The PDK used here is ASAP7 with modified .lib files: the timing, capacitance and power values were changed, while the .lef, .gds and wire RC files are unchanged. All results below are for the modified .lib, and differ from what the original PDK gives.

**src/rtl/btn_conditioner_pkg.sv**
```systemverilog
// Shared types and default timing for the pushbutton conditioner.
// State encodings and 100 MHz timing defaults live here so every channel agrees on them.
package btn_conditioner_pkg;

    typedef enum logic [1:0] {
        ST_IDLE = 2'd0,
        ST_WAIT = 2'd1,
        ST_RPT  = 2'd2
    } rpt_state_t;

    localparam int DEF_N_BTN      = 4;
    localparam int DEF_DB_CYCLES  = 1_000_000;
    localparam int DEF_RPT_DELAY  = 50_000_000;
    localparam int DEF_RPT_PERIOD = 10_000_000;

    function automatic int max_int(input int a, input int b);
        return (a > b) ? a : b;
    endfunction

endpackage

```
**src/rtl/btn_cond_ch.sv**
```systemverilog
// One pushbutton channel: 2-FF synchroniser, stable-time debouncer,
// press/release edge pulses and a hold-to-auto-repeat state machine.
module btn_cond_ch
    import btn_conditioner_pkg::*;
#(
    parameter int DB_CYCLES  = DEF_DB_CYCLES,
    parameter int RPT_DELAY  = DEF_RPT_DELAY,
    parameter int RPT_PERIOD = DEF_RPT_PERIOD
) (
    input  logic clk,
    input  logic reset_n,
    input  logic btn_raw,
    input  logic rpt_en,
    output logic btn_level,
    output logic btn_press,
    output logic btn_release,
    output logic btn_pulse
);

    localparam int DB_W  = $clog2(DB_CYCLES);
    localparam int TMR_W = $clog2(max_int(RPT_DELAY, RPT_PERIOD));

    localparam logic [DB_W-1:0]  DB_LAST     = DB_W'(DB_CYCLES - 1);
    localparam logic [TMR_W-1:0] DELAY_LAST  = TMR_W'(RPT_DELAY - 1);
    localparam logic [TMR_W-1:0] PERIOD_LAST = TMR_W'(RPT_PERIOD - 1);

    logic             s1;
    logic             s2;
    logic [DB_W-1:0]  db_cnt;
    logic [TMR_W-1:0] tmr;
    rpt_state_t       state;

    logic db_done;
    logic rise;
    logic fall;

    // The level flips on the edge where the mismatch has lasted DB_CYCLES cycles.
    assign db_done = (s2 != btn_level) && (db_cnt == DB_LAST);
    assign rise    = db_done && s2;
    assign fall    = db_done && !s2;

    always_ff @(posedge clk or negedge reset_n) begin
        if (!reset_n) begin
            s1          <= 1'b0;
            s2          <= 1'b0;
            db_cnt      <= '0;
            btn_level   <= 1'b0;
            btn_press   <= 1'b0;
            btn_release <= 1'b0;
        end else begin
            s1          <= btn_raw;
            s2          <= s1;
            btn_press   <= rise;
            btn_release <= fall;
            if (s2 == btn_level) begin
                db_cnt <= '0;
            end else if (db_done) begin
                db_cnt    <= '0;
                btn_level <= s2;
            end else begin
                db_cnt <= db_cnt + 1'b1;
            end
        end
    end

    // A debounced fall always wins: back to IDLE with no repeat pulse that cycle.
    always_ff @(posedge clk or negedge reset_n) begin
        if (!reset_n) begin
            state     <= ST_IDLE;
            tmr       <= '0;
            btn_pulse <= 1'b0;
        end else begin
            btn_pulse <= rise;
            if (fall) begin
                state <= ST_IDLE;
                tmr   <= '0;
            end else begin
                case (state)
                    ST_IDLE: begin
                        if (rise) begin
                            state <= ST_WAIT;
                            tmr   <= '0;
                        end
                    end
                    ST_WAIT: begin
                        if (!rpt_en) begin
                            tmr <= '0;
                        end else if (tmr == DELAY_LAST) begin
                            btn_pulse <= 1'b1;
                            state     <= ST_RPT;
                            tmr       <= '0;
                        end else begin
                            tmr <= tmr + 1'b1;
                        end
                    end
                    ST_RPT: begin
                        if (!rpt_en) begin
                            state <= ST_WAIT;
                            tmr   <= '0;
                        end else if (tmr == PERIOD_LAST) begin
                            btn_pulse <= 1'b1;
                            tmr       <= '0;
                        end else begin
                            tmr <= tmr + 1'b1;
                        end
                    end
                    default: begin
                        state <= ST_IDLE;
                        tmr   <= '0;
                    end
                endcase
            end
        end
    end

endmodule

```
**src/rtl/btn_conditioner.sv**
```systemverilog
// Pushbutton front-end: N_BTN identical, fully independent conditioning channels
// feeding the LED counter and PWM brightness logic.
module btn_conditioner
    import btn_conditioner_pkg::*;
#(
    parameter int N_BTN      = DEF_N_BTN,
    parameter int DB_CYCLES  = DEF_DB_CYCLES,
    parameter int RPT_DELAY  = DEF_RPT_DELAY,
    parameter int RPT_PERIOD = DEF_RPT_PERIOD
) (
    input  logic             clk,
    input  logic             reset_n,
    input  logic [N_BTN-1:0] btn_raw,
    input  logic [N_BTN-1:0] rpt_en,
    output logic [N_BTN-1:0] btn_level,
    output logic [N_BTN-1:0] btn_press,
    output logic [N_BTN-1:0] btn_release,
    output logic [N_BTN-1:0] btn_pulse
);

    for (genvar i = 0; i < N_BTN; i++) begin : g_ch
        btn_cond_ch #(
            .DB_CYCLES  (DB_CYCLES),
            .RPT_DELAY  (RPT_DELAY),
            .RPT_PERIOD (RPT_PERIOD)
        ) u_ch (
            .clk         (clk),
            .reset_n     (reset_n),
            .btn_raw     (btn_raw[i]),
            .rpt_en      (rpt_en[i]),
            .btn_level   (btn_level[i]),
            .btn_press   (btn_press[i]),
            .btn_release (btn_release[i]),
            .btn_pulse   (btn_pulse[i])
        );
    end

endmodule

```
**config.mk**
```make
export PLATFORM = asap7
export DESIGN_NAME = btn_conditioner
export DESIGN_NICKNAME = d
export VERILOG_FILES = /design/src/rtl/btn_conditioner_pkg.sv /design/src/rtl/btn_cond_ch.sv /design/src/rtl/btn_conditioner.sv
export SDC_FILE = /design/constraint.sdc
export NUM_CORES = 1
export LEC_CHECK = 0
export BUFFER_PORTS_ARGS = -buffer_cell BUFx2_ASAP7_75t_R
export CAP_MARGIN = 20
export CORE_AREA = 1.2 1.2 21 21.2
export CORNER = TC
export CTS_BUF_LIST = BUFx8_ASAP7_75t_R
export CTS_CLUSTER_DIAMETER = 30
export DETAILED_ROUTE_END_ITERATION = 6
export DIE_AREA = 0 0 22.2 22.4
export PLACE_DENSITY = 0.62
export SYNTH_ARGS = -nofsm -noshare
export SYNTH_HDL_FRONTEND = slang
export SYNTH_SLANG_ARGS = --single-unit
export TC_NLDM_LIB_FILES = /design/modified/asap7sc7p5t_AO_RVT_TT_nldm_211120.lib /design/modified/asap7sc7p5t_INVBUF_RVT_TT_nldm_220122.lib /design/modified/asap7sc7p5t_OA_RVT_TT_nldm_211120.lib /design/modified/asap7sc7p5t_SIMPLE_RVT_TT_nldm_211120.lib /design/modified/asap7sc7p5t_SEQ_RVT_TT_nldm_220123.lib
```
**constraint.sdc**
```tcl
# times in ps, capacitances in fF
create_clock -name clk -period 696 [get_ports clk]
set_clock_uncertainty 20 [all_clocks]
set_input_delay 139.2 -clock clk [delete_from_list [all_inputs] [get_ports clk]]
set_output_delay 139.2 -clock clk [all_outputs]
set_load 1 [all_outputs]
```
**asap7_excerpts/config.mk**
```make
# Some lines of asap7/config.mk
# A value set with ?= is a default, which the design's own settings replace.
export DONT_USE_CELLS          = *x1p*_ASAP7* *xp*_ASAP7*
export DONT_USE_CELLS          += SDF* ICG*
export PLACE_DENSITY ?= 0.60
export MIN_ROUTING_LAYER       ?= M2
export MIN_CLK_ROUTING_LAYER   ?= M4
export MAX_ROUTING_LAYER       ?= M7
```
**asap7_excerpts/tech.lef**
```lef
# Some lines of asap7/lef/asap7_tech_1x_201209.lef
LAYER M2
  TYPE ROUTING ;
  DIRECTION HORIZONTAL ;
  WIDTH 0.018 ;
  PITCH 0.045 0.036 ;
END M2
LAYER M3
  TYPE ROUTING ;
  DIRECTION VERTICAL ;
  PITCH 0.036 ;
  WIDTH 0.018 ;
END M3
LAYER M4
  TYPE ROUTING ;
  DIRECTION HORIZONTAL ;
  PITCH 0.048 ;
  WIDTH 0.024 ;
END M4
LAYER M5
  TYPE ROUTING ;
  DIRECTION VERTICAL ;
  PITCH 0.048 ;
  WIDTH 0.024 ;
END M5
LAYER M6
  TYPE ROUTING ;
  DIRECTION HORIZONTAL ;
  PITCH 0.064 ;
  WIDTH 0.032 ;
END M6
LAYER M7
  TYPE ROUTING ;
  DIRECTION VERTICAL ;
  PITCH 0.064 ;
  WIDTH 0.032 ;
  TYPE ROUTING ;
  DIRECTION VERTICAL ;
END M7
# Some lines of asap7/lef/asap7sc7p5t_28_R_1x_220121a.lef
SITE asap7sc7p5t
  CLASS CORE ;
  SIZE 0.054 BY 0.270 ;
END asap7sc7p5t
```
**asap7_excerpts/setRC.tcl**
```tcl
# Some lines of asap7/setRC.tcl
# Resistance in kohm and capacitance in fF, per um of wire. Final timing uses extracted values instead.
set_layer_rc -layer M2 -resistance 4.62311E-02 -capacitance 1.84542E-01
set_layer_rc -layer M3 -resistance 3.63251E-02 -capacitance 1.53955E-01
set_layer_rc -layer M4 -resistance 2.03083E-02 -capacitance 1.89434E-01
set_layer_rc -layer M5 -resistance 1.93005E-02 -capacitance 1.71593E-01
set_layer_rc -layer M6 -resistance 1.18619E-02 -capacitance 1.76146E-01
set_layer_rc -layer M7 -resistance 1.25311E-02 -capacitance 1.47030E-01
set_wire_rc -signal -resistance 3.23151E-02 -capacitance 1.73323E-01
set_wire_rc -clock -resistance 5.13971E-02 -capacitance 1.44549E-01
```
**asap7_excerpts/modified/cells.lib**
```liberty
/* Modified .lib (not the original ASAP7 values) */
/* Excerpt of the modified library that the flow read. Cells: for some kinds of gate, the type with
   the most instances after synthesis of run 1. It also covers part of the worst setup path after
   synthesis of run 1. Delay tables are given for some arcs of that path, cut to the rows and
   columns near its slews and loads. Where several tables fit an arc's edges, the slowest sets its
   delay; tables that set no delay on this path are left out. The other tables are samples, cut to
   their first index points. Units and nominal conditions, the same in each file, are given once.
   Other cells, attributes and tables are omitted. */
/* /design/modified/asap7sc7p5t_AO_RVT_TT_nldm_211120.lib (modified) */
library (asap7sc7p5t_AO_RVT_TT_nldm_211120) {
  delay_model : table_lookup;
  capacitive_load_unit (1,ff);
  leakage_power_unit : "1pW";
  time_unit : "1ps";
  voltage_unit : "1V";
  nom_voltage : 0.7;
  lu_table_template (delay_template_7x7_x1) {
    variable_1 : input_net_transition;
    variable_2 : total_output_net_capacitance;
  }
  cell (AO21x1_ASAP7_75t_R) {
    area : 0.08748;
    leakage_power () {
      value : 80.0798;
    }
    pin (Y) {
      direction : output;
      function : "(A1 * A2) + (B)";
      timing () {
        related_pin : "A1";
        timing_sense : positive_unate;
        timing_type : combinational;
        cell_rise (delay_template_7x7_x1) {
          index_1 ("5, 10");
          index_2 ("0.72, 1.44, 2.88");
          values ( \
            "20.1942, 24.1578, 31.3601", \
            "21.536, 25.4977, 32.6934" \
          );
        }
      }
    }
    pin (A1) {
      direction : input;
      capacitance : 0.43926;
      rise_capacitance : 0.43926;
      fall_capacitance : 0.432508;
    }
    pin (A2) {
      direction : input;
      capacitance : 0.450316;
      rise_capacitance : 0.450316;
      fall_capacitance : 0.449992;
    }
    pin (B) {
      direction : input;
      capacitance : 0.450882;
      rise_capacitance : 0.445963;
      fall_capacitance : 0.450882;
    }
  }
}
/* /design/modified/asap7sc7p5t_INVBUF_RVT_TT_nldm_220122.lib (modified) */
library (asap7sc7p5t_INVBUF_RVT_TT_nldm_211120) {
  lu_table_template (delay_template_7x7_x1) {
    variable_1 : input_net_transition;
    variable_2 : total_output_net_capacitance;
  }
  cell (BUFx2_ASAP7_75t_R) {
    area : 0.0729;
    leakage_power () {
      value : 62.756;
    }
    pin (Y) {
      direction : output;
      function : "A";
      timing () {
        related_pin : "A";
        timing_sense : positive_unate;
        timing_type : combinational;
        cell_fall (delay_template_7x7_x1) {
          index_1 ("10, 20");
          index_2 ("2.88, 5.76");
          values ( \
            "20.2055, 24.7846", \
            "23.3326, 27.8535" \
          );
        }
      }
    }
    pin (A) {
      direction : input;
      capacitance : 0.438109;
      rise_capacitance : 0.438109;
      fall_capacitance : 0.438069;
    }
  }
  cell (INVx1_ASAP7_75t_R) {
    area : 0.04374;
    leakage_power () {
      value : 24.5562;
    }
    pin (Y) {
      direction : output;
      function : "!A";
      timing () {
        related_pin : "A";
        timing_sense : negative_unate;
        timing_type : combinational;
        cell_rise (delay_template_7x7_x1) {
          index_1 ("5, 10");
          index_2 ("0.72, 1.44");
          values ( \
            "7.80508, 11.1206", \
            "9.83028, 13.126" \
          );
        }
      }
    }
    pin (A) {
      direction : input;
      capacitance : 0.68812;
      rise_capacitance : 0.68812;
      fall_capacitance : 0.687808;
    }
  }
}
/* /design/modified/asap7sc7p5t_OA_RVT_TT_nldm_211120.lib (modified) */
library (asap7sc7p5t_OA_RVT_TT_nldm_211120) {
  lu_table_template (delay_template_7x7_x1) {
    variable_1 : input_net_transition;
    variable_2 : total_output_net_capacitance;
  }
  cell (OA211x2_ASAP7_75t_R) {
    area : 0.11664;
    leakage_power () {
      value : 123.588;
    }
    pin (Y) {
      direction : output;
      function : "(A1 * B * C) + (A2 * B * C)";
      timing () {
        related_pin : "A1";
        timing_sense : positive_unate;
        timing_type : combinational;
        cell_rise (delay_template_7x7_x1) {
          index_1 ("5, 10, 20");
          index_2 ("1.44, 2.88");
          values ( \
            "24.4862, 28.3831", \
            "25.7977, 29.6995", \
            "28.6786, 32.5662" \
          );
        }
      }
    }
    pin (A1) {
      direction : input;
      capacitance : 0.405116;
      rise_capacitance : 0.400992;
      fall_capacitance : 0.405116;
    }
    pin (A2) {
      direction : input;
      capacitance : 0.429034;
      rise_capacitance : 0.42882;
      fall_capacitance : 0.429034;
    }
    pin (B) {
      direction : input;
      capacitance : 0.326864;
      rise_capacitance : 0.326864;
      fall_capacitance : 0.321666;
    }
    pin (C) {
      direction : input;
      capacitance : 0.335697;
      rise_capacitance : 0.335697;
      fall_capacitance : 0.32856;
    }
  }
}
/* /design/modified/asap7sc7p5t_SIMPLE_RVT_TT_nldm_211120.lib (modified) */
library (asap7sc7p5t_SIMPLE_RVT_TT_nldm_211120) {
  lu_table_template (delay_template_7x7_x1) {
    variable_1 : input_net_transition;
    variable_2 : total_output_net_capacitance;
  }
  power_lut_template (power_template_7x7_x1) {
    variable_1 : input_transition_time;
    variable_2 : total_output_net_capacitance;
  }
  cell (AND2x2_ASAP7_75t_R) {
    area : 0.08748;
    pin (Y) {
      direction : output;
      function : "(A * B)";
      timing () {
        related_pin : "B";
        timing_sense : positive_unate;
        timing_type : combinational;
        cell_rise (delay_template_7x7_x1) {
          index_1 ("10, 20");
          index_2 ("1.44, 2.88");
          values ( \
            "19.1482, 22.4291", \
            "21.922, 25.1787" \
          );
        }
      }
    }
    pin (A) {
      direction : input;
      capacitance : 0.449493;
      rise_capacitance : 0.449493;
      fall_capacitance : 0.437196;
    }
    pin (B) {
      direction : input;
      capacitance : 0.489479;
      rise_capacitance : 0.489203;
      fall_capacitance : 0.489479;
    }
  }
  cell (AND3x1_ASAP7_75t_R) {
    area : 0.08748;
    leakage_power () {
      value : 69.5244;
    }
    pin (Y) {
      direction : output;
      function : "(A * B * C)";
      internal_power () {
        related_pin : "C";
        rise_power (power_template_7x7_x1) {
          index_1 ("5, 10, 20");
          index_2 ("0.72, 1.44");
          values ( \
            "0.0576899, 0.0602064", \
            "0.0557928, 0.058194", \
            "0.052996, 0.0551746" \
          );
        }
      }
    }
    pin (A) {
      direction : input;
      capacitance : 0.548472;
      rise_capacitance : 0.547865;
      fall_capacitance : 0.548472;
    }
    pin (B) {
      direction : input;
      capacitance : 0.514304;
      rise_capacitance : 0.514304;
      fall_capacitance : 0.503224;
    }
    pin (C) {
      direction : input;
      capacitance : 0.51363;
      rise_capacitance : 0.51363;
      fall_capacitance : 0.501528;
    }
  }
  cell (NAND2x1_ASAP7_75t_R) {
    area : 0.08748;
    leakage_power () {
      value : 53.8289;
    }
    pin (Y) {
      direction : output;
      function : "(!A) + (!B)";
      timing () {
        related_pin : "A";
        timing_sense : negative_unate;
        timing_type : combinational;
        cell_rise (delay_template_7x7_x1) {
          index_1 ("5, 10, 20");
          index_2 ("0.72, 1.44, 2.88");
          values ( \
            "9.96202, 12.8076, 18.3579", \
            "11.6088, 14.5478, 20.0796", \
            "15.1207, 18.0043, 23.6046" \
          );
        }
      }
      internal_power () {
        related_pin : "B";
        rise_power (power_template_7x7_x1) {
          index_1 ("5, 10");
          index_2 ("0.72, 1.44, 2.88");
          values ( \
            "0.114398, 0.118949, 0.122634", \
            "0.109898, 0.113463, 0.117587" \
          );
        }
      }
    }
    pin (A) {
      direction : input;
      capacitance : 0.762441;
      rise_capacitance : 0.762441;
      fall_capacitance : 0.734558;
    }
    pin (B) {
      direction : input;
      capacitance : 0.762555;
      rise_capacitance : 0.761409;
      fall_capacitance : 0.762555;
    }
  }
  cell (NOR2x1_ASAP7_75t_R) {
    area : 0.08748;
    leakage_power () {
      value : 37.7489;
    }
    pin (Y) {
      direction : output;
      function : "(!A * !B)";
      timing () {
        related_pin : "A";
        timing_sense : negative_unate;
        timing_type : combinational;
        cell_rise (delay_template_7x7_x1) {
          index_1 ("5, 10, 20");
          index_2 ("0.72, 1.44");
          values ( \
            "11.8701, 15.4584", \
            "13.7931, 17.4097", \
            "16.8464, 20.8708" \
          );
        }
      }
    }
    pin (A) {
      direction : input;
      capacitance : 1.0314;
      rise_capacitance : 0.992655;
      fall_capacitance : 1.0314;
    }
    pin (B) {
      direction : input;
      capacitance : 1.0477;
      rise_capacitance : 1.0477;
      fall_capacitance : 1.04515;
    }
  }
  cell (OR3x1_ASAP7_75t_R) {
    area : 0.08748;
    leakage_power () {
      value : 57.2962;
    }
    pin (Y) {
      direction : output;
      function : "(A) + (B) + (C)";
    }
    pin (A) {
      direction : input;
      capacitance : 0.431802;
      rise_capacitance : 0.431802;
      fall_capacitance : 0.430271;
    }
    pin (B) {
      direction : input;
      capacitance : 0.403735;
      rise_capacitance : 0.395472;
      fall_capacitance : 0.403735;
    }
    pin (C) {
      direction : input;
      capacitance : 0.403944;
      rise_capacitance : 0.39491;
      fall_capacitance : 0.403944;
    }
  }
  cell (OR4x1_ASAP7_75t_R) {
    area : 0.10206;
    pin (Y) {
      direction : output;
      function : "(A) + (B) + (C) + (D)";
      timing () {
        related_pin : "C";
        timing_sense : positive_unate;
        timing_type : combinational;
        cell_fall (delay_template_7x7_x1) {
          index_1 ("40, 80");
          index_2 ("2.88, 5.76, 11.52");
          values ( \
            "72.2965, 87.1777, 113.825", \
            "80.9924, 96.226, 123.01" \
          );
        }
      }
    }
    pin (A) {
      direction : input;
      capacitance : 0.435208;
      rise_capacitance : 0.435208;
      fall_capacitance : 0.432524;
    }
    pin (B) {
      direction : input;
      capacitance : 0.402854;
      rise_capacitance : 0.394984;
      fall_capacitance : 0.402854;
    }
    pin (C) {
      direction : input;
      capacitance : 0.399877;
      rise_capacitance : 0.392031;
      fall_capacitance : 0.399877;
    }
    pin (D) {
      direction : input;
      capacitance : 0.414079;
      rise_capacitance : 0.404998;
      fall_capacitance : 0.414079;
    }
  }
  cell (OR5x1_ASAP7_75t_R) {
    area : 0.11664;
    pin (Y) {
      direction : output;
      function : "(A) + (B) + (C) + (D) + (E)";
      timing () {
        related_pin : "E";
        timing_sense : positive_unate;
        timing_type : combinational;
        cell_fall (delay_template_7x7_x1) {
          index_1 ("10, 20, 40, 80");
          index_2 ("0.72, 1.44, 2.88, 5.76");
          values ( \
            "62.8156, 68.9189, 78.7548, 94.7674", \
            "65.36, 71.4702, 81.2981, 97.3081", \
            "69.7213, 75.85, 85.664, 101.672", \
            "76.265, 82.5071, 92.4581, 108.613" \
          );
        }
      }
    }
    pin (A) {
      direction : input;
      capacitance : 0.377163;
      rise_capacitance : 0.377163;
      fall_capacitance : 0.376167;
    }
    pin (B) {
      direction : input;
      capacitance : 0.342857;
      rise_capacitance : 0.334454;
      fall_capacitance : 0.342857;
    }
    pin (C) {
      direction : input;
      capacitance : 0.341644;
      rise_capacitance : 0.333;
      fall_capacitance : 0.341644;
    }
    pin (D) {
      direction : input;
      capacitance : 0.342104;
      rise_capacitance : 0.33364;
      fall_capacitance : 0.342104;
    }
    pin (E) {
      direction : input;
      capacitance : 0.369339;
      rise_capacitance : 0.360262;
      fall_capacitance : 0.369339;
    }
  }
  cell (TIEHIx1_ASAP7_75t_R) {
    area : 0.04374;
    leakage_power () {
      value : 0.36827;
    }
    pin (H) {
      direction : output;
      function : "1";
    }
  }
  cell (XNOR2x2_ASAP7_75t_R) {
    area : 0.16038;
    leakage_power () {
      value : 182.133;
    }
    pin (Y) {
      direction : output;
      function : "(A * B) + (!A * !B)";
    }
    pin (A) {
      direction : input;
      capacitance : 0.719765;
      rise_capacitance : 0.716611;
      fall_capacitance : 0.719765;
    }
    pin (B) {
      direction : input;
      capacitance : 0.695858;
      rise_capacitance : 0.695858;
      fall_capacitance : 0.61847;
    }
  }
  cell (XOR2x2_ASAP7_75t_R) {
    area : 0.16038;
    pin (Y) {
      direction : output;
      function : "(A * !B) + (!A * B)";
      timing () {
        related_pin : "B";
        timing_sense : negative_unate;
        timing_type : combinational;
        when : "A";
        cell_rise (delay_template_7x7_x1) {
          index_1 ("20, 40, 80");
          index_2 ("1.44, 2.88");
          values ( \
            "45.6647, 50.2507", \
            "52.775, 57.4406", \
            "62.9219, 67.5054" \
          );
        }
      }
    }
    pin (A) {
      direction : input;
      capacitance : 0.681419;
      rise_capacitance : 0.620969;
      fall_capacitance : 0.681419;
    }
    pin (B) {
      direction : input;
      capacitance : 0.719303;
      rise_capacitance : 0.719303;
      fall_capacitance : 0.713609;
    }
  }
}
/* /design/modified/asap7sc7p5t_SEQ_RVT_TT_nldm_220123.lib (modified) */
library (asap7sc7p5t_SEQ_RVT_TT_nldm_220123) {
  lu_table_template (delay_template_7x7) {
    variable_1 : input_net_transition;
    variable_2 : total_output_net_capacitance;
  }
  power_lut_template (passive_power_template_7x1) {
    variable_1 : input_transition_time;
  }
  cell (DFFASRHQNx1_ASAP7_75t_R) {
    area : 0.37908;
    leakage_power () {
      value : 144.278;
    }
    pin (QN) {
      direction : output;
      function : "IQN";
      timing () {
        related_pin : "CLK";
        timing_sense : non_unate;
        timing_type : rising_edge;
        cell_fall (delay_template_7x7) {
          index_1 ("5, 10, 20");
          index_2 ("1.44, 2.88");
          values ( \
            "67.4343, 77.9707", \
            "69.4352, 79.9767", \
            "73.3316, 83.8752" \
          );
        }
      }
    }
    pin (CLK) {
      direction : input;
      capacitance : 0.421238;
      rise_capacitance : 0.421238;
      fall_capacitance : 0.419597;
      internal_power () {
        when : "(!D * !RESETN * !SETN * !QN)";
        rise_power (passive_power_template_7x1) {
          index_1 ("5, 10");
          values ( \
            "0.18691, 0.184876" \
          );
        }
      }
    }
    pin (D) {
      direction : input;
      capacitance : 0.511128;
      rise_capacitance : 0.511128;
      fall_capacitance : 0.508467;
    }
    pin (RESETN) {
      direction : input;
      capacitance : 0.673209;
      rise_capacitance : 0.673209;
      fall_capacitance : 0.670965;
    }
    pin (SETN) {
      direction : input;
      capacitance : 0.9823;
      rise_capacitance : 0.980288;
      fall_capacitance : 0.9823;
    }
    ff (IQN,IQNN) {
      clear : "!SETN";
      clocked_on : "CLK";
      next_state : "!D";
      preset : "!RESETN";
    }
  }
}
```
# results with the modified .lib
* Cells and area after synthesis of run 1, for the excerpt's cell types
** Instances and area
- DFFASRHQNx1 :: count 216, area 81.881 um^2
- AND3x1 :: count 129, area 11.285 um^2
- INVx1 :: count 106, area 4.636 um^2
- NAND2x1 :: count 102, area 8.923 um^2
- BUFx2 :: count 92, area 6.707 um^2
- OR3x1 :: count 69, area 6.036 um^2
- AND2x2 :: count 68, area 5.949 um^2
- OR4x1 :: count 51, area 5.205 um^2
- OA211x2 :: count 37, area 4.316 um^2
- XNOR2x2 :: count 35, area 5.613 um^2
- OR5x1 :: count 34, area 3.966 um^2
- NOR2x1 :: count 34, area 2.974 um^2
- XOR2x2 :: count 22, area 3.528 um^2
- AO21x1 :: count 17, area 1.487 um^2
- TIEHIx1 :: count 1, area 0.044 um^2
- other types (14) :: count 158, area 18.021 um^2
- total :: count 1171, area 170.571 um^2

* Cell delays on the worst setup path before layout of run 1
No wires, ideal clock.
** Launch
- Path type :: reg-to-reg
- Launch clock arrival :: 0.0 ps
** Arc by arc
- DFFASRHQNx1 :: pins CLK to QN, edges rise to fall, slew at the input 0.0 ps, load 2.71 fF, arc delay 74.8 ps
- OR5x1 :: pins E to Y, edges fall to fall, slew at the input 42.9 ps, load 0.44 fF, arc delay 67.8 ps
- BUFx2 :: pins A to Y, edges fall to fall, slew at the input 19.0 ps, load 3.46 fF, arc delay 23.9 ps
- OR5x1 :: pins E to Y, edges fall to fall, slew at the input 14.2 ps, load 3.09 fF, arc delay 81.0 ps
- OR4x1 :: pins C to Y, edges fall to fall, slew at the input 44.6 ps, load 3.19 fF, arc delay 74.9 ps
- OR5x1 :: pins E to Y, edges fall to fall, slew at the input 41.8 ps, load 1.22 fF, arc delay 74.3 ps
- XOR2x2 :: pins B to Y, edges fall to rise, slew at the input 27.3 ps, load 0.49 fF, arc delay 45.2 ps
- AND2x2 :: pins B to Y, edges rise to rise, slew at the input 10.8 ps, load 0.51 fF, arc delay 17.3 ps
** End of the path
- Data arrival time :: 459.1 ps
- Required time :: 654.4 ps
- Path slack :: 195.3 ps

# results with the modified .lib
==> impl_metrics.yaml, run 1 <==
global_routing:
  track_usage_pct: 6.67
  grt_busiest_layer: "M2"
  grtUsagem4_pct: 1.59
  grt_first_pass_wirelength_mm: 4.64
  first_global_vias: 9862
  m2_usage_pct: 16.7
  grt_util_m3_pct: 13.1
  grt_max_degree: 131
  overflow: 0
clocking:
  numCtsBuffers: 31
  cts_buffer_depth: 3
  cts_setup_buffers: 0
  insertion_delay_ps: 70
  h-tree-depth: 1
  clkTransAtPathRegs_ps: 12
  cts_tree: "built"
  cts_resized: 0
  cts.sinks: 216
  cts_root_buffer: "BUFx8"
  cts_hold_buffers: 0
timing:
  min_period_ps: 552
  clock.fmax_ghz: 1.81
  max_slew_margin_pct: 15.6
  hold_viol_final: 0
  tns_ps: 0
  worstMarginPinSlew_ps: 270
  setup_viol: 0
  timing.final.crit_share_pct: 79.3
  rsz0062_at_grt: "no"
  maxSlewViolCount: 0
worst_setup_path:
  critPathTopFamily: "simple AND/OR/NAND/NOR gates"
  path_max_fanout: 11
  worstPathRequired_ps: 726
  critPathKind: "reg2reg"
  crit_path_cell_trace: "OR5x1 > OR5x1 > OR4x1 > OR4x1 > XNOR2x2 > AND2x2"
  startpoint_type: "flop"
  critPathMaxStageDelay_ps: 110
  cp_slowest_cell: "OR5x1"
  path_buf_inv: 0
  endpoint_kind: "flop"
  arrival_ps: 582
drt:
  dr.pass1.iters: 4
  drc: 0
  via_count: 10855
  drt-initial-drc-count: 197
  routed_wl_mm: 2.73
  routedWlPerCell_um: 1.79
  via_per_inst: 7.13
  drtAntennaViolNets: 0
floorplanning:
  core-area_um2: 388
  ios: 26
  dieArea_um2: 497
  num_rows: 73
  fp.dieH_um: 22.4
  die_x_um: 22.2
  initial_core_util_pct: 43.9
power_and_ir_drop:
  seqPwrFrac_pct: 32.0
  p_int_w: 0.000313
  switching_power_w: 0.000147
  cellPowerDensity_mw_per_mm2: 2460
  pwr-share-clk_pct: 63.1
  combPwrFrac_pct: 4.9
  leakage_nw: 80.6
  switching_share_pct: 31.9
  peakVddDrop_mv: 1.21
cells_and_area:
  drive_gt1_share_pct: 21.5
  seq_area_um2: 81.9
  antenna_cells_inserted: 0
  final_nets: 1365
  final_area_um2: 187
  nFillCells: 1967
  synthToLayoutAreaGrowth_pct: 9.66
  multiInputGateArea_um2: 77.3
hold_path:
  hold_path_class: "reg2reg"
synthesis:
  netlist_instances: 1171
  synthFlopType: "DFFASRHQNx1"
  seq_area_frac_synth_pct: 48.0
  yosysWarnings: 1
  synth.distinct_cells: 29
  avgSynthCellArea_um2: 0.146
  synth_area_um2: 171
  async_reset_ff_share_pct: 100
  synth_seq_cells: 216
placed_design:
  port_buffers: 25
  gp_congestion: 0.554
  dpl_cell_area_um2: 180
  hpwlAfterDp_mm: 1.79
job:
  maxCapViolCount: 0
outcome:
  status: "complete, no violations"
## metrics by stage
stage / power [W] / setup WS (ps) / utilization (%) / std cells / hold WS, ps
6_report: 0.000460 / 144 / 48.1 / 1522 / 34.9
5_1_grt: 0.000483 / 126 / 48.1 / 1522 / 37.7
4_1_cts: 0.000467 / 146 / 48.1 / 1522 / 35.7
3_5_place_dp: 0.000173 / 150 / 46.2 / 1468 / 36.6
3_3_place_gp: 0.000173 / 153 / 46.2 / 1468 / 36.0
2_1_floorplan: 0.000164 / 195 / - / 1386 / 35.1
## power by group through the flow
stage	registers, W	logic (W)	clock network (W)
global placement	0.000150	0.0000225	0
floorplan	0.000150	0.0000139	0
detailed placement	0.000150	0.0000225	0
finish	0.000147	0.0000226	0.000290
CTS	0.000147	0.0000226	0.000297
global route	0.000147	0.0000250	0.000311
## Yosys cell counts, types with 35 or more instances
master / number / area [um2]
DFFASRHQNx1: 216 / 81.9
AND3x1: 129 / 11.3
INVx1: 106 / 4.64
NAND2x1: 102 / 8.92
BUFx2: 92 / 6.71
OR3x1: 69 / 6.04
AND2x2: 68 / 5.95
OR4x1: 51 / 5.21
OA211x2: 37 / 4.32
OR2x2: 35 / 3.06
XNOR2x2: 35 / 5.61
## cell families after synthesis
| kind of cell | share of synthesized area (%) |
|---|---|
| flip-flops | 48.0 |
| other | 0.0256 |
| buffers and inverters | 6.65 |
| AND/OR/NAND/NOR | 30.9 |
| AO/OA/AOI/OAI | 9.07 |
| XOR/XNOR | 5.36 |
## sequential cells by signal (all words and copies together), names as in the netlist
register	flops
g_ch.u_ch.btn_level	4
g_ch.u_ch.btn_press	4
g_ch.u_ch.btn_pulse	4
g_ch.u_ch.btn_release	4
g_ch.u_ch.db_cnt	80
g_ch.u_ch.s1	4
g_ch.u_ch.s2	4
g_ch.u_ch.state	8
g_ch.u_ch.tmr	104
## layer usage
layer | share of wire [%] | routed length (um)
M5 | 2.8 | 75
M6 | 0 | 0
M7 | 0 | 0
M3 | 49 | 1330
M4 | 6.6 | 181
M2 | 42 | 1140
## cells in the final DEF (no fill, tap or decap), types with 25 or more instances in the layout
cell type	instances
TIEHIx1	216
OR5x1	34
OA21x2	25
OAI21x1	34
NAND2x1	102
OR3x1	69
OR4x1	51
OA211x2	37
OR2x2	35
AND4x1	25
XNOR2x2	35
NOR2x1	34
DFFASRHQNx1	216
AND3x1	129
INVx1	120
AND2x2	68
BUFx8	38
## worst reg2reg max path: cells and delay by family, from the launching register on
kind,cells,stage delay [ps]
simple gates,5,386
flops,1,85
xor+xnor,1,42
## cell type report
cell class	count	share of cell area, %
Tie cell	216	5.05
Inverter	106	2.48
Clock inverter	16	0.398
Timing Repair Buffer	28	1.14
Clock buffer	38	3.55
Multi-Input combinational cell	756	41.3
Tap cell	146	2.28
Sequential cell	216	43.8
## final timing paths
| check | from | end | slack [ps] | depth (start not counted) |
|---|---|---|---|---|
| min in group asynchronous | reset_n | g_ch[3].u_ch.tmr[19] | 56 | 1 |
| worst min-delay path | g_ch[2].u_ch.s1 | g_ch[2].u_ch.s2 | 35 | 1 |
| worst max register to register | g_ch[3].u_ch.tmr[0] | g_ch[3].u_ch.tmr[23] | 144 | 6 |
| max in group asynchronous | reset_n | g_ch[0].u_ch.tmr[23] | 420 | 2 |
| worst max-delay path | g_ch[3].u_ch.tmr[0] | g_ch[3].u_ch.tmr[23] | 144 | 6 |
| worst min register to register | g_ch[2].u_ch.s1 | g_ch[2].u_ch.s2 | 35 | 1 |
Power figures use the tool's default switching activity.
==> run 2: changes to the inputs <==
--- a/config.mk
+++ b/config.mk
@@ -13,7 +13,7 @@
 export CTS_CLUSTER_DIAMETER = 30
 export DETAILED_ROUTE_END_ITERATION = 6
 export DIE_AREA = 0 0 22.2 22.4
-export PLACE_DENSITY = 0.62
+export PLACE_DENSITY = 0.65
 export SYNTH_ARGS = -nofsm -noshare
 export SYNTH_HDL_FRONTEND = slang
 export SYNTH_SLANG_ARGS = --single-unit
==> constraint.sdc (replaced) <==
# times in ps, capacitances in fF
create_clock -name clk -period 480 [get_ports clk]
set_clock_uncertainty 20 [all_clocks]
set_input_delay 96 -clock clk [delete_from_list [all_inputs] [get_ports clk]]
set_output_delay 96 -clock clk [all_outputs]
set_load 1 [all_outputs]
# results with the modified .lib
==> run 2 against run 1 <==
  * Global-route usage is 0.078 points higher
  * Critical path type unchanged
  * Sequential share of layout area down 1.1 points
  * Final area grew 2.5%
  * Critical path depth unchanged
  * Non-clock buffer count increased by 49
  * Die area unchanged
  * Count of clock-buffer cells in the layout up 2
  * Largest cell class unchanged
  * Combinational power rose by 62%
  * Largest power group unchanged
  * Via count up 1.2%
  * Utilization increased by 1.2 points
  * Critical endpoint is now g_ch[2].u_ch.db_cnt[17]
  * Sequential power increased by 45%
==> impl_metrics.yaml, run 2 (synthesis gave the netlist of run 1 again) <==
outcome:
  status: "complete, no violations"
worst_setup_path:
  path_buf_inv: 0
  critPathMaxStageDelay_ps: 90
  cp_slowest_cell: "OR5x1"
  critPathKind: "reg2reg"
  arrival_ps: 500
  worstSetupStartpoint: "g_ch[2].u_ch.db_cnt[2]"
  endpoint_kind: "flop"
  path_max_fanout: 6
  crit_path_cell_trace: "OR5x1 > OR5x1 > OR4x1 > OR2x2 > XOR2x2 > AND2x2"
  worstPathRequired_ps: 510
  r2r-start: "g_ch[2].u_ch.db_cnt[2]"
  startpoint_type: "flop"
  critPathMostFrequentCell: "OR5x1"
  critPathTopFamily: "simple AND/OR/NAND/NOR gates"
timing:
  max_slew_margin_pct: 52.8
  hold_viol_final: 0
  timing.final.crit_share_pct: 97.9
  min_period_ps: 470
  clock.fmax_ghz: 2.13
  whs_ps: 13.2
  setup_viol: 0
  rsz0062_at_grt: "no"
  maxSlewViolCount: 0
  fin_ws_ps: 10.2
  worstMarginPinSlew_ps: 151
  tns_ps: 0
clocking:
  cts_resized: 0
  insertion_delay_ps: 70
  h-tree-depth: 1
  cts_hold_buffers: 0
  numCtsBuffers: 30
  cts_root_buffer: "BUFx8"
  cts_tree: "built"
  cts.sinks: 216
  cts_buffer_depth: 3
  cts_setup_buffers: 0
  clkTransAtPathRegs_ps: 11
global_routing:
  grt_max_degree: 66
  track_usage_pct: 6.75
  grt_first_pass_wirelength_mm: 4.70
  overflow: 0
  first_global_vias: 10296
drt:
  drt-initial-drc-count: 299
  routedWlPerCell_um: 1.76
  routed_wl_mm: 2.77
  via_per_inst: 6.99
  drt-m2-wl_mm: 1.15
  wl_m4_um: 216
  drtAntennaViolNets: 0
  dr_wl_m3_mm: 1.34
  via_count: 10989
  dr.pass1.iters: 4
  drc: 0
cells_and_area:
  final_nets: 1413
  synthToLayoutAreaGrowth_pct: 12.4
  drive_gt1_share_pct: 24.4
  antenna_cells_inserted: 0
  nFillCells: 1972
  stdcell_count: 1572
  final_cell_mix: "DFFASRHQNx1 (216), TIEHIx1 (216), AND3x1 (129)"
  largest_reg_flops: 104
  reg.largest.list: "g_ch.u_ch.tmr x104, g_ch.u_ch.db_cnt x80, g_ch.u_ch.state x8"
  top_register: "g_ch.u_ch.tmr"
job:
  maxCapViolCount: 0
power_and_ir_drop:
  peakVddDrop_mv: 1.93
  leakage_nw: 84.9
  cellPowerDensity_mw_per_mm2: 3540
floorplanning:
  fp.dieH_um: 22.4
  core-area_um2: 388
  num_rows: 73
  dieArea_um2: 497
  ios: 26
  initial_core_util_pct: 43.9
  die_x_um: 22.2
hold_path:
  hold_path_class: "in2async"
placed_design:
  hpwlAfterDp_mm: 1.91
  place_ws_ps: 14.8
  port_buffers: 25
  gp_congestion: 0.542
  dp.cells: 1512
[run 2: power breakdown]
part,internal [W],total [W],switching (W)
combinational,0.00000834,0.0000366,0.0000282
sequential,0.000210,0.000213,0.00000249
clock,0.000249,0.000430,0.000180
[run 2: metal layers]
metal	part of all wire [%]	global-route usage, %	vias up
M5	2.2	1.17	0
M6	0	0	0
M3	48	13.3	452
M2	42	17.0	6227
M4	7.8	1.53	57
M7	0	0	-
M1	-	-	4253
[run 2: cell type report]
cell class                 count  area, um2  area share, %
clock inverter                15      0.714          0.373
clock buffer                  40       7.00           3.65
tap                          146       4.26           2.22
timing repair buffer          77       6.46           3.37
tie                          216       9.45           4.93
multi-input combinational    756       77.3           40.3
sequential                   216       81.9           42.7
inverter                     106       4.64           2.42
[run 2: final timing paths]
check / slack, ps / end / depth (start not counted)
max: 10 / g_ch[2].u_ch.db_cnt[17] / 6
min: 13 / g_ch[2].u_ch.db_cnt[14] / 2
max reg2reg: 10 / g_ch[2].u_ch.db_cnt[17] / 6
min reg2reg: 36 / g_ch[3].u_ch.s2 / 1
max in group asynchronous: 327 / g_ch[1].u_ch.tmr[16] / 3
min in group clk: 18 / g_ch[1].u_ch.s1 / 2
[run 2: metrics by stage]
step / utilization (%) / instance area [um2] / total power (W)
floorplan: - / 180 / 0.000237
global placement: 47.3 / 184 / 0.000253
detailed placement: 47.3 / 184 / 0.000253
CTS: 49.3 / 191 / 0.000687
global route: 49.3 / 192 / 0.000713
finish: 49.3 / 192 / 0.000679
==> run 3: changes to the inputs <==
--- a/config.mk
+++ b/config.mk
@@ -7,13 +7,13 @@
 export LEC_CHECK = 0
 export BUFFER_PORTS_ARGS = -buffer_cell BUFx2_ASAP7_75t_R
 export CAP_MARGIN = 20
-export CORE_AREA = 1.2 1.2 21 21.2
+export CORE_AREA = 1.2 1.2 19.4 17.8
 export CORNER = TC
 export CTS_BUF_LIST = BUFx8_ASAP7_75t_R
 export CTS_CLUSTER_DIAMETER = 30
 export DETAILED_ROUTE_END_ITERATION = 6
-export DIE_AREA = 0 0 22.2 22.4
-export PLACE_DENSITY = 0.65
+export DIE_AREA = 0 0 20.6 19
+export PLACE_DENSITY = 0.8
 export SYNTH_ARGS = -nofsm -noshare
 export SYNTH_HDL_FRONTEND = slang
 export SYNTH_SLANG_ARGS = --single-unit
# results with the modified .lib
==> run 3 against run 2 <==
  * Count of clock-buffer cells in the layout shrank 4
  * Power shrank 3.8%
  * Critical path type unchanged
  * Die area fell by 21%
  * Critical path depth is the same
  * Worst setup slack gained 12 ps
  * Sequential power hardly changed
  * Sequential cell count stayed put
  * Non-clock buffer count down 18
  * First-iteration DRC count increased by 31%
==> impl_metrics.yaml, run 3 (synthesis gave the netlist of run 1 again) <==
timing:
  clock.fmax_ghz: 2.18
  maxSlewViolCount: 0
  hold_viol_final: 0
  tns_ps: 0
  fin_ws_ps: 21.9
  max_slew_margin_pct: 40.7
  setup_viol: 0
  min_period_ps: 458
  timing.final.crit_share_pct: 95.4
  rsz0062_at_grt: "no"
  worstMarginPinSlew_ps: 190
worst_setup_path:
  worstPathRequired_ps: 520
  startpoint_type: "flop"
  crit_path_cell_trace: "OR5x1 > OR2x2 > OR4x1 > OR4x1 > OA21x2 > OA211x2"
  critPathMaxStageDelay_ps: 84
  cp_slowest_cell: "OR5x1"
  critPathKind: "reg2reg"
  r2r_cells: 6
  arrival_ps: 498
  critPathMostFrequentCell: "OR4x1"
  path_max_fanout: 26
  endpoint_kind: "flop"
floorplanning:
  core-area_um2: 294
  ios: 26
  num_rows: 60
  die_x_um: 20.6
  dieArea_um2: 391
  fp.dieH_um: 19
  initial_core_util_pct: 58.0
global_routing:
  grt_max_degree: 91
  overflow: 0
  first_global_vias: 10099
  track_usage_pct: 8.29
  grt_first_pass_wirelength_mm: 4.59
cells_and_area:
  top_register: "g_ch.u_ch.tmr"
  final_nets: 1394
  final_area_um2: 189
  synthToLayoutAreaGrowth_pct: 10.7
  largest_reg_flops: 104
  antenna_cells_inserted: 0
  final_cell_mix: "DFFASRHQNx1 (216), TIEHIx1 (216), AND3x1 (129)"
  reg.largest.list: "g_ch.u_ch.tmr x104, g_ch.u_ch.db_cnt x80, g_ch.u_ch.state x8"
  drive_gt1_share_pct: 23.5
hold_path:
  whs_path_depth: 1
  hold_path_class: "in2reg"
placed_design:
  place_ws_ps: 27.2
  port_buffers: 25
  hpwlAfterDp_mm: 1.92
  dpl_cell_area_um2: 182
  gp_congestion: 0.555
clocking:
  h-tree-depth: 1
  cts_root_buffer: "BUFx8"
  cts_buffer_depth: 3
  cts_tree: "built"
  numCtsBuffers: 29
  clkTransAtPathRegs_ps: 12
  insertion_delay_ps: 68
  cts_setup_buffers: 0
  cts_hold_buffers: 0
  cts.sinks: 216
  cts_resized: 0
drt:
  dr.pass1.iters: 4
  dr_wl_m3_mm: 1.36
  drt-m2-wl_mm: 1.07
  routedWlPerCell_um: 1.80
  via_count: 11066
  wl_m4_um: 269
  via_per_inst: 7.26
  routed_wl_mm: 2.75
  drt-initial-drc-count: 393
  drc: 0
  drtAntennaViolNets: 0
power_and_ir_drop:
  leakage_nw: 83.3
  peakVddDrop_mv: 1.46
  total_power_w: 0.000653
  cellPowerDensity_mw_per_mm2: 3460
outcome:
  status: "complete, no violations"
job:
  maxCapViolCount: 0
-- run 3: changes by cell type in the layout (fill, tap and decap cells not counted), sizes merged --
| cell | delta |
|---|---|
| INV | +1 |
| BUF | -22 |
-- run 3: worst paths after layout --
path | slack, ps | end | start
worst max-delay path | 22 | g_ch[3].u_ch.tmr[11] | g_ch[3].u_ch.db_cnt[3]
min in group asynchronous | 11 | g_ch[3].u_ch.db_cnt[15] | reset_n
worst min register to register | 33 | g_ch[3].u_ch.s2 | g_ch[3].u_ch.s1
worst min-delay path | 5 | g_ch[3].u_ch.s1 | btn_raw[3]
worst max register to register | 22 | g_ch[3].u_ch.tmr[11] | g_ch[3].u_ch.db_cnt[3]
max in group asynchronous | 289 | g_ch[2].u_ch.tmr[6] | reset_n
-- run 3: report_power, final --
group          leakage, nW  internal [W]  switching (W)
clock                 4.24      0.000226       0.000179
combinational         63.7    0.00000748      0.0000280
sequential            15.4      0.000210     0.00000267
total                 83.3      0.000444       0.000210
-- run 3: metal layers --
metal,share of wire (%),GRT usage [%],vias up
M1,-,-,4213
M2,39,20.5,6262
M3,49,16.9,538
M4,9.8,2.00,53
M5,1.8,1.22,0
M6,0,0,0
M7,0,0,-
-- run 3: final cells by class --
class	count	area (um2)
fill	1521	105
sequential	216	81.9
multi-input combinational	756	77.3
tie	216	9.45
clock buffer	36	6.30
timing repair buffer	59	4.96
inverter	106	4.64
tap	120	3.50
clock inverter	16	0.802
-- run 3: critical path: cells and delay by family, from the launching register on --
| kind | cells | cell delay, ps |
|---|---|---|
| AOI/OAI and AO/OA | 2 | 97 |
| DFF | 1 | 72 |
| and+or+nand+nor | 4 | 257 |
-- run 3: per-stage QoR --
stage	hold WS, ps	cells	util (%)
floorplan	35.1	1386	-
global placement	35.3	1473	61.8
detailed placement	37.4	1473	61.8
CTS	2.09	1525	64.2
global route	0.123	1525	64.2
finish	5.04	1525	64.2
